$ cat src/rtl/dmem_arbiter.sv
// +-----------------------------------------------------------------------------+
// | dmem_arbiter: shares a single-port data memory between the core port and    |
// | the loader port. Round-robin arbitration with a bounded loader burst lock.  |
// | Rev 1.0                                                                     |
// +-----------------------------------------------------------------------------+
`default_nettype none

module dmem_arbiter #(
  parameter int AW       = 32,
  parameter int DW       = 32,
  parameter int LOCK_MAX = 16
) (
  input  logic          clk,
  input  logic          rst,
  // core load/store port
  input  logic          core_req,
  input  logic          core_we,
  input  logic [AW-1:0] core_addr,
  input  logic [DW-1:0] core_wdata,
  output logic          core_gnt,
  output logic          core_stall,
  output logic          core_rvalid,
  output logic [DW-1:0] core_rdata,
  // loader/debug port
  input  logic          ld_req,
  input  logic          ld_we,
  input  logic          ld_lock,
  input  logic [AW-1:0] ld_addr,
  input  logic [DW-1:0] ld_wdata,
  output logic          ld_gnt,
  output logic          ld_rvalid,
  output logic [DW-1:0] ld_rdata,
  // memory side
  output logic          mem_en,
  output logic          mem_we,
  output logic [AW-1:0] mem_addr,
  output logic [DW-1:0] mem_wdata,
  input  logic [DW-1:0] mem_rdata
);

  localparam int            CW       = $clog2(LOCK_MAX + 1);
  localparam logic [CW-1:0] CNT_LAST = CW'(LOCK_MAX - 1);

  typedef enum logic {
    PORT_C = 1'b0,
    PORT_L = 1'b1
  } port_t;

  port_t         last;
  logic          lock_q;
  logic [CW-1:0] lock_cnt;
  logic          resp_c;
  logic          resp_l;
  logic          grant_c;
  logic          grant_l;

  // Grants depend only on registered state and current requests; reset masks everything.
  always_comb begin
    grant_c = 1'b0;
    grant_l = 1'b0;
    if (!rst) begin
      if (lock_q) begin
        grant_l = ld_req;
      end else if (core_req && ld_req) begin
        if (last == PORT_L) grant_c = 1'b1;
        else                grant_l = 1'b1;
      end else begin
        grant_c = core_req;
        grant_l = ld_req;
      end
    end
  end

  assign core_gnt   = grant_c;
  assign ld_gnt     = grant_l;
  assign core_stall = core_req & ~grant_c;
  assign mem_en     = grant_c | grant_l;

  always_comb begin
    mem_we    = 1'b0;
    mem_addr  = '0;
    mem_wdata = '0;
    if (grant_c) begin
      mem_we    = core_we;
      mem_addr  = core_addr;
      mem_wdata = core_wdata;
    end else if (grant_l) begin
      mem_we    = ld_we;
      mem_addr  = ld_addr;
      mem_wdata = ld_wdata;
    end
  end

  assign core_rvalid = resp_c & ~rst;
  assign ld_rvalid   = resp_l & ~rst;
  assign core_rdata  = core_rvalid ? mem_rdata : '0;
  assign ld_rdata    = ld_rvalid   ? mem_rdata : '0;

  always_ff @(posedge clk) begin
    if (rst) begin
      last     <= PORT_L;
      lock_q   <= 1'b0;
      lock_cnt <= '0;
      resp_c   <= 1'b0;
      resp_l   <= 1'b0;
    end else begin
      resp_c <= grant_c & ~core_we;
      resp_l <= grant_l & ~ld_we;

      if (grant_c)      last <= PORT_C;
      else if (grant_l) last <= PORT_L;

      if (lock_q) begin
        // An expired burst hands the next tie to the core even if the loader still locks.
        if (lock_cnt == CNT_LAST) begin
          lock_q   <= 1'b0;
          lock_cnt <= '0;
          last     <= PORT_L;
        end else if (!ld_req) begin
          lock_q   <= 1'b0;
          lock_cnt <= '0;
        end else begin
          lock_q   <= ld_lock;
          lock_cnt <= ld_lock ? lock_cnt + CW'(1) : '0;
        end
      end else begin
        lock_q   <= grant_l & ld_lock;
        lock_cnt <= '0;
      end
    end
  end

endmodule

`default_nettype wire

$ cat config.mk
export PLATFORM = ihp-sg13g2
export DESIGN_NAME = dmem_arbiter
export DESIGN_NICKNAME = d
export VERILOG_FILES = /design/src/rtl/dmem_arbiter.sv
export SDC_FILE = /design/constraint.sdc
export NUM_CORES = 1
export LEC_CHECK = 0
export ABC_AREA = 1
export ABC_CLOCK_PERIOD_IN_PS = 1800
export BUFFER_PORTS_ARGS = -buffer_cell sg13g2_buf_4
export CAP_MARGIN = 20
export CORE_MARGIN = 18
export CORE_UTILIZATION = 30
export DETAILED_ROUTE_END_ITERATION = 6
export PLACE_DENSITY = 0.83
export SLEW_MARGIN = 20
export SYNTH_ARGS = -nofsm -noshare
export SYNTH_HDL_FRONTEND = slang
export SYNTH_SLANG_ARGS = --single-unit
$ cat constraint.sdc
create_clock -name clk -period 1.8 [get_ports clk]
set_input_delay 0 -clock clk [delete_from_list [all_inputs] [get_ports clk]]
set_output_delay 0 -clock clk [all_outputs]
set_load 0.02 [all_outputs]
==> run summary, run 1 <==
Worst-path maximum fanout -> 8
Busiest grt layer -> Metal2
Max-cap violations -> 0
DRC viols -> 0
Measured slew at the worst slew-check pin -> 200.6 ps
Vias per cell -> 4.781
Reg clk slew, reported paths -> 40 ps
Vias -> 3385
Fillcell total -> 552
Total grt overflow -> 0
Metal2 Usage GRT -> 28.73%
CTS Buf Count -> 3
Root buffer cell -> buf_4
Mapped cell area -> 3309 um^2
Pwr dens -> 127.4 nW/um^2
Max-fanout violation count -> 0
Metal3 Use GR -> 21.21%
Initial antenna violation count -> 0
Post-synthesis simple-gate area fraction -> 40.95%
Setup Skew -> 3.503 ps
Clk Latency, worst-skew pair -> 170 ps
Mapped Cells -> 379
Clock sink count -> 9
Max Slew Vio Count -> 0
Die Ht -> 141.0 um
Global-route usage over all layers -> 12.28%
Post-synthesis mux area share -> 0%
Vias in the first global route -> 3270
# port buffers -> 301
Initial cell density of the core -> 30.99%
Cell variety after synth -> 19
CTS tree -> done
Top post-synthesis cells by count -> 108 x inv_1, 72 x nor2_1, 70 x nand3_1
Startpoint types -> flip-flop
Crit path DAT -> 1380 ps
TNS Setup -> 0 ps
Count leader, synth -> inv_1
Placement Rows -> 27
Outcome -> complete, no violations
Wire length per cell -> 26.44 um
Die area -> 19890 um^2
Share of layout cells above drive strength 1 -> 43.64%
Worst vdd ir -> 1281 uV
Yosys top cell by area -> nand3_1
Routed Antenna Nets -> 0
Final worst-path cycle share -> 76.75%
FMAX -> 723.9 MHz
N_diodes -> 0
DP Wirelength -> 17.41 mm
Final Hold Viols -> 0
DRT Wirelength -> 18.72 mm
Well Taps -> 0
P&R area growth vs syn -> 136.6%
Drt first pass iters -> 4
Ports -> 302
Post-layout minimum cycle time -> 1381 ps
Core Footprint -> 10680 um^2
Top post-synthesis cells by area -> nand3_1 19%, o21ai_1 18%, inv_1 18%, nor2_1 16%, dfrbpq_1 13%
Hold Path Class -> in2reg
Total power -> 0.9978 mW
First-pass GRT wire length -> 26.19 mm
RSZ-0062 raised after global routing -> false
Synth top area share -> 19.19%
CTS HTree Levels -> 1
Pin count of the biggest net entering global routing -> 9
#FFs+latches synth -> 9
Routability congestion estimate -> 0.6431
Ys flop type -> dfrbpq_1
Static leakage -> 262.1 nW
Syn_area_per_cell -> 8.732 um^2
Relative slew slack -> 92.00%
Post-cts sizing count -> 0
Clk buf depth -> 2
Final setup fails -> 0
Synth Warn # -> 1
CP required -> 1800 ps
Xor-xnor portion of the synthesized cell area -> 0.4386%
Post-synthesis compound-gate area fraction -> 18.09%
Largest family of logic cells by synthesized area -> simple AND/OR/NAND/NOR gates
Initial DRC Count -> 194
CP endpoint kind -> output port
Die width -> 141.0 um
Final-stage net count -> 876
Sequential area share after synthesis -> 13.32%
WS Path Type -> reg2out
Metal4 Use GR -> 0%
## power breakdown
part | switching (mW) | internal [mW]
registers | 0.00190 | 0.274
logic | 0.276 | 0.338
clock network | 0.0448 | 0.0627
## flip-flops by register name, summed over array words and instances, names as in the netlist
register  cells
lock_cnt      5
last          1
lock_q        1
resp_c        1
resp_l        1
## path summary, 6_finish.rpt
kind / from / end / slack, ps / depth (start not counted)
setup / recovery: lock_q / mem_wdata[25] / 420 / 8
hold / removal: ld_lock / lock_cnt[3] / 80 / 3
setup reg to reg: lock_q / resp_c / 800 / 5
hold reg to reg: lock_cnt[0] / lock_cnt[0] / 320 / 1
## cells by family (layout without fill, tap and decap cells)
family / count (synthesis) / count (layout)
buffers and inverters: 137 / 458
other: 1 / 9
flip-flops: 9 / 9
AND/OR/NAND/NOR: 165 / 165
XOR/XNOR: 1 / 1
AO/OA/AOI/OAI: 66 / 66
## routing by layer
| layer | wire length [um] | share of wire (%) |
|---|---|---|
| Metal2 | 8519 | 46 |
| Metal3 | 9643 | 52 |
| Metal4 | 553 | 3.0 |
| Metal5 | 0 | 0 |
## timing repair
| item | 4_1_cts | 5_1_grt |
|---|---|---|
| setup endpoints to repair | 0 | 0 |
| hold endpoints to repair | 2 | 0 |
| setup buffers | 0 | 0 |
| hold buffers | 2 | 0 |
## through the flow
step | setup WS, ps | area [um^2] | utilization (%) | hold slack [ps] | std cells
after global routing | 282.0 | 7829 | 73.31 | 108.5 | 708
after CTS | 422.3 | 7829 | 73.31 | 81.65 | 708
final | 418.6 | 7829 | 73.31 | 79.96 | 708
after detailed placement | 608.8 | 7747 | 72.55 | 134.5 | 702
after floorplan | 1032 | 3368 | - | 55.85 | 387
after global placement | 693.9 | 7747 | 72.55 | 134.9 | 702
## cell type report
cell class	instances	area, um^2	area share (%)
sequential	9	440.9	5.632
inverter	110	606.0	7.740
multi-input combinational	232	1969	25.14
clock buffer	3	43.55	0.5562
timing repair buffer	344	4699	60.02
clock inverter	1	5.443	0.06952
tie	9	65.32	0.8343
## critical path, cell delays in order (launching register included)
cell	delay, ps
dfrbpq_1	230
inv_1	90
nand3_1	60
buf_1	160
buf_1	190
buf_1	180
nand3_1	110
o21ai_1	60
buf_4	130
## placed cells by master (no fill, tap or decap), drive strengths merged
cell / netlist / final
xnor2: 1 / 1
dfrbpq: 9 / 9
inv: 110 / 111
nor2: 72 / 72
nor3: 8 / 8
nand2b: 1 / 1
tiehi: 1 / 9
dlygate4sd3: 0 / 2
nand2: 14 / 14
nand3: 70 / 70
buf: 27 / 345
a21oi: 1 / 1
o21ai: 65 / 65
No activity file was read; power rests on OpenSTA's default activity.
==> run 2: changes to the inputs <==
--- a/config.mk
+++ b/config.mk
@@ -5,14 +5,14 @@
 export SDC_FILE = /design/constraint.sdc
 export NUM_CORES = 1
 export LEC_CHECK = 0
-export ABC_AREA = 1
-export ABC_CLOCK_PERIOD_IN_PS = 1800
+export ABC_AREA = 0
+export ABC_CLOCK_PERIOD_IN_PS = 1300
 export BUFFER_PORTS_ARGS = -buffer_cell sg13g2_buf_4
 export CAP_MARGIN = 20
 export CORE_MARGIN = 18
 export CORE_UTILIZATION = 30
 export DETAILED_ROUTE_END_ITERATION = 6
-export PLACE_DENSITY = 0.83
+export PLACE_DENSITY = 0.84
 export SLEW_MARGIN = 20
 export SYNTH_ARGS = -nofsm -noshare
 export SYNTH_HDL_FRONTEND = slang
==> constraint.sdc (replaced) <==
create_clock -name clk -period 1.3 [get_ports clk]
set_input_delay 0 -clock clk [delete_from_list [all_inputs] [get_ports clk]]
set_output_delay 0 -clock clk [all_outputs]
set_load 0.02 [all_outputs]
==> run 2 against run 1 <==
  * Combinational power rose by 39%
  * Total power rose by 39%
  * Critical path type unchanged
  * Synthesized cell count fell by 11%
  * Flip-flop and latch count did not move
  * Clock power rose by 37%
  * Clock-buffer cell count did not move
  * Non-clock buffer count rose by 8
  * Die area fell by 1.7%
  * Register-to-register slack got worse by 470 ps
  * Final area fell by 0.19%
==> run summary, run 2 <==
Clk buf depth -> 2
Metal2 Usage GRT -> 30.04%
Max reg flops -> 5
TNS Setup -> 0 ps
Clock sink count -> 9
Dpl cells -> 661
Routability congestion estimate -> 0.6421
Measured slew at the worst slew-check pin -> 264.1 ps
FMAX -> 831.6 MHz
Pin count of the biggest net entering global routing -> 9
Syn_area_per_cell -> 9.623 um^2
P&R area growth vs syn -> 141.7%
Sequential area share after synthesis -> 13.64%
# port buffers -> 301
Ports -> 302
Setup Skew -> 1.784 ps
Cell variety after synth -> 22
Die width -> 139.8 um
Worst-path maximum fanout -> 7
Critical R2R Launch -> lock_q
Most frequent cells in the layout -> 306 x buf_4, 69 x inv_1, 67 x nand3_1, 67 x o21ai_1, 66 x and2_1
DRC viols -> 0
Placement Rows -> 27
Final worst-path cycle share -> 92.50%
Startpoint types -> flip-flop
Final-stage net count -> 836
Largest register by flop count -> lock_cnt
Hold Path Class -> in2reg
Metal3 Use GR -> 19.07%
Final Util -> 74.19%
Die Ht -> 139.8 um
Global-route usage over all layers -> 12.01%
Post-layout minimum cycle time -> 1202 ps
Top post-synthesis cells by area -> nand3_1 19%, o21ai_1 19%, and2_1 19%, dfrbpq_1 14%, inv_1 11%
Ys flop type -> dfrbpq_1
Synth top area share -> 18.80%
Final setup fails -> 0
Well Taps -> 0
Busiest grt layer -> Metal2
Initial DRC Count -> 213
Worst Setup SP -> lock_q
Routed Antenna Nets -> 0
Crit-path cells -> nand2b_1 > or3_1 > buf_4 > buf_2 > o21ai_1 > buf_4
Most common cell after layout, fill and taps aside -> buf_4
Area after DPL -> 7686 um^2
Yosys top cell by area -> nand3_1
Initial antenna violation count -> 0
First-pass GRT wire length -> 25.46 mm
Count leader, synth -> inv_1
CTS tree -> done
Dpl ws -> 230.2 ps
Mapped cell area -> 3233 um^2
Non-Filler Cell Area, Final -> 7815 um^2
DP Wirelength -> 16.81 mm
Hold_sp -> rst
Wire length per cell -> 27.02 um
CP endpoint kind -> output port
Max-fanout violation count -> 0
Mapped Cells -> 336
Core Footprint -> 10530 um^2
DRT Wirelength -> 18.05 mm
Max incr delay on CP -> 210 ps
Crit path DAT -> 1200 ps
CTS HTree Levels -> 1
Max-cap violations -> 0
Initial cell density of the core -> 30.70%
Metal4 Use GR -> 0.2881%
Outcome -> complete, no violations
Total power -> 1.386 mW
Worst vdd ir -> 3585 uV
CTS Buf Count -> 3
CP dominant cell by count -> buf_4
N_diodes -> 0
Synth Warn # -> 1
Slack of the critical path -> 97.53 ps
RSZ-0062 raised after global routing -> false
Vias per cell -> 4.823
Share of layout cells above drive strength 1 -> 47.75%
Pwr dens -> 177.3 nW/um^2
CP required -> 1300 ps
Vias -> 3222
Worst hold-check slack -> 11.46 ps
Root buffer cell -> buf_4
Fillcell total -> 508
Die area -> 19550 um^2
#FFs+latches synth -> 9
Max Slew Vio Count -> 0
Reg clk slew, reported paths -> 40 ps
WS Path Type -> reg2out
Drt first pass iters -> 4
Total grt overflow -> 0
Vias in the first global route -> 3198
Static leakage -> 261.8 nW
Final Hold Viols -> 0
Clk Latency, worst-skew pair -> 160 ps
Relative slew slack -> 89.47%
Top post-synthesis cells by count -> 68 x inv_1, 67 x nand3_1, 67 x o21ai_1
Post-route non-filler standard cell count -> 668
CP max stage cell -> dfrbpq_2
-- run 2: changes by cell type after synthesis, sizes merged, moves of 6 or more --
cell,previous run,this run
nand2,14,1
inv,110,68
nor3,8,0
nor2,72,7
and2,0,66
nor2b,0,6
-- run 2: cell families (layout without fill, tap and decap cells) --
group,Yosys count,in the layout,share of synthesized area (%)
and+or+nand+nor,154,154,43.27
AOI/OAI and AO/OA,69,69,19.47
buffers and inverters,100,424,22.05
xor gates and xnor gates,3,3,1.347
other,1,9,0.2245
DFF,9,9,13.64
-- run 2: worst paths after layout --
path / endpoint / slack (ps) / cells after the start
setup / recovery: mem_addr[10] / 100 / 6
hold reg to reg: lock_cnt[4] / 300 / 2
hold / removal: last / 10 / 2
setup reg to reg: resp_l / 330 / 5
-- run 2: report_power, final --
part | total (mW) | switching [mW] | internal (mW)
clock network | 0.148 | 0.0614 | 0.0868
registers | 0.382 | 0.00286 | 0.380
logic | 0.855 | 0.368 | 0.487
-- run 2: what timing repair did --
action | CTS | global route
setup endpoints to repair | 0 | 35
endpoints found under the hold margin | 3 | 0
hold buffers | 3 | 0
setup buffers | 0 | 0
gates resized for setup | 0 | 13
-- run 2: worst max-delay path, delay by kind of cell, from the launching register on --
family	cells	cell delay [ps]
flip-flops	1	210
AO/OA/AOI/OAI	1	150
buffers and inverters	3	360
AND/OR/NAND/NOR	2	310
-- run 2: final cells by class --
class                      instances  area (um^2)  area share [%]
clock inverter                     1        5.443         0.06965
multi-input combinational        226         2072           26.51
sequential                         9        442.7           5.665
clock buffer                       3        43.55          0.5572
timing repair buffer             352         4815           61.62
inverter                          68        370.1           4.736
tie                                9        65.32          0.8358
-- run 2: routing by layer --
metal	wire length, um	vias up
Metal2	8988	1415
Metal5	0	-
Metal4	601	0
Metal1	-	1722
Metal3	8458	85
==> run 3: changes to the inputs <==
--- a/config.mk
+++ b/config.mk
@@ -13,6 +13,7 @@
 export CORE_UTILIZATION = 30
 export DETAILED_ROUTE_END_ITERATION = 6
 export PLACE_DENSITY = 0.84
+export REMOVE_ABC_BUFFERS = 1
 export SLEW_MARGIN = 20
 export SYNTH_ARGS = -nofsm -noshare
 export SYNTH_HDL_FRONTEND = slang
==> run 3 against run 2 <==
  * Total power increased by 0.46%
  * Worst setup slack got worse by 1.9 ps
  * Cell count increased by 0.15%
  * Combinational power increased by 0.6%
  * Global-route usage increased by 0.42 points
  * Largest power group unchanged
==> run summary, run 3 (synthesis gave the netlist of run 2 again) <==
Outcome -> complete, no violations
Max Slew Vio Count -> 0
Top Layer Used -> Metal4
Most frequent cells in the layout -> 307 x buf_4, 69 x inv_1, 67 x nand3_1, 67 x o21ai_1, 66 x and2_1
Pin count of the biggest net entering global routing -> 9
Final Hold Viols -> 0
Drt first pass iters -> 4
WS Path Type -> reg2out
Die Ht -> 139.8 um
Hold path endpoint -> last
Max-fanout violation count -> 0
CP endpoint kind -> output port
Die width -> 139.8 um
Root buffer cell -> buf_4
Placement Rows -> 27
Clk buf depth -> 2
Reg clk slew, reported paths -> 40 ps
Crit-path cells -> nand2b_1 > or3_2 > buf_4 > buf_1 > o21ai_1 > buf_4
Clk Latency, worst-skew pair -> 170 ps
Static leakage -> 258.2 nW
Dpl cells -> 659
CP dominant cell by count -> buf_4
Most common cell after layout, fill and taps aside -> buf_4
Final worst-path cycle share -> 92.64%
Startpoint types -> flip-flop
Clock sink count -> 9
Metal3 WL -> 9.103 mm
Levels on crit path -> 6
First-pass GRT wire length -> 26.27 mm
R2R cell count -> 5
CP max stage cell -> or3_2
Routability congestion estimate -> 0.6426
Area after DPL -> 7679 um^2
Setup Skew -> 0.5204 ps
Max-cap violations -> 0
CP bufs+invs -> 3
Critical R2R Launch -> lock_q
R2R Setup Slk -> 410 ps
P&R area growth vs syn -> 141.8%
Core Footprint -> 10530 um^2
CP delay by family, top -> buffers and inverters
Relative slew slack -> 87.49%
Max reg flops -> 5
Largest register by flop count -> lock_cnt
Vias in the first global route -> 3267
Total grt overflow -> 0
Max incr delay on CP -> 230 ps
Wire length per cell -> 27.95 um
DP Wirelength -> 17.31 mm
Worst vdd ir -> 2516 uV
Global-route usage over all layers -> 12.43%
Vias -> 3367
Measured slew at the worst slew-check pin -> 313.6 ps
CP required -> 1300 ps
RSZ-0062 raised after global routing -> false
Final setup fails -> 0
CTS tree -> done
DRC viols -> 0
Initial cell density of the core -> 30.70%
DRT Wirelength -> 18.70 mm
Share of layout cells above drive strength 1 -> 47.68%
Metal4 WL post-DR -> 478 um
Final-stage net count -> 837
Cells on Worst Hold Path -> 2
Initial antenna violation count -> 0
Worst R2R End -> resp_c
N_diodes -> 0
Hold Path Class -> in2reg
Ports -> 302
Pwr dens -> 178.1 nW/um^2
Hold_sp -> rst
Metal2 wire length -> 9.116 mm
CTS Buf Count -> 3
Crit path DAT -> 1200 ps
Vias per cell -> 5.033
Worst-path maximum fanout -> 8
Non-Filler Cell Area, Final -> 7818 um^2
Initial DRC Count -> 214
CTS HTree Levels -> 1
TNS Setup -> 0 ps
# port buffers -> 301
Post-route non-filler standard cell count -> 669
Well Taps -> 0
FMAX -> 830.3 MHz
Die area -> 19550 um^2
Routed Antenna Nets -> 0
Post-layout minimum cycle time -> 1204 ps
-- run 3: cell types whose count changed in the layout (fill, tap and decap cells not counted), sizes merged --
cell,before,now
buf,352,354
dlygate4sd3,3,2
-- run 3: cell type report --
class	instances	area (um^2)
Clock buffer	3	43.55
Clock inverter	1	5.443
Fill cell	521	2714
Inverter	68	370.1
Multi-Input combinational cell	226	2074
Sequential cell	9	442.7
Tie cell	9	65.32
Timing Repair Buffer	353	4817
-- run 3: where the power goes --
| part | total [mW] | internal (mW) | switching [mW] |
|---|---|---|---|
| combinational | 0.860 | 0.489 | 0.371 |
| sequential | 0.382 | 0.380 | 0.00273 |
| clock | 0.149 | 0.0868 | 0.0625 |
-- run 3: routing by layer --
| layer | vias to the layer above | track usage (%) |
|---|---|---|
| Metal1 | 1731 | - |
| Metal2 | 1527 | 30.04 |
| Metal3 | 109 | 20.66 |
| Metal4 | 0 | 0.1441 |
| Metal5 | - | 0 |
-- run 3: timing repair --
| action | CTS | global route |
|---|---|---|
| gates resized for setup | 1 | 7 |
| gates cloned | 0 | 0 |
| hold endpoints to repair | 2 | 0 |
| pin swaps | 0 | 2 |
| hold buffers | 2 | 0 |
| setup endpoints to repair | 1 | 47 |
| setup buffers | 0 | 4 |
-- run 3: how the worst max path moves through the flow --
stage | start | end | slack, ps
after global placement | lock_q | mem_wdata[17] | 240
final | lock_q | mem_addr[26] | 100
after CTS | lock_q | mem_wdata[30] | 8
after detailed placement | lock_q | mem_wdata[30] | 190
after floorplan | lock_q | resp_l | -690
after global routing | lock_q | mem_addr[27] | 0.04
-- run 3: per-stage QoR --
| step | utilization [%] | power, mW | setup WS (ps) | hold WS [ps] |
|---|---|---|---|---|
| global route | 74.23 | 1.462 | 0.03886 | 19.32 |
| floorplan | - | 0.6531 | -688.0 | 52.78 |
| global placement | 72.90 | 1.215 | 239.3 | 132.2 |
| finish | 74.23 | 1.392 | 95.63 | 17.40 |
| CTS | 73.70 | 1.387 | 8.394 | 14.96 |
| detailed placement | 72.90 | 1.229 | 186.7 | 133.0 |
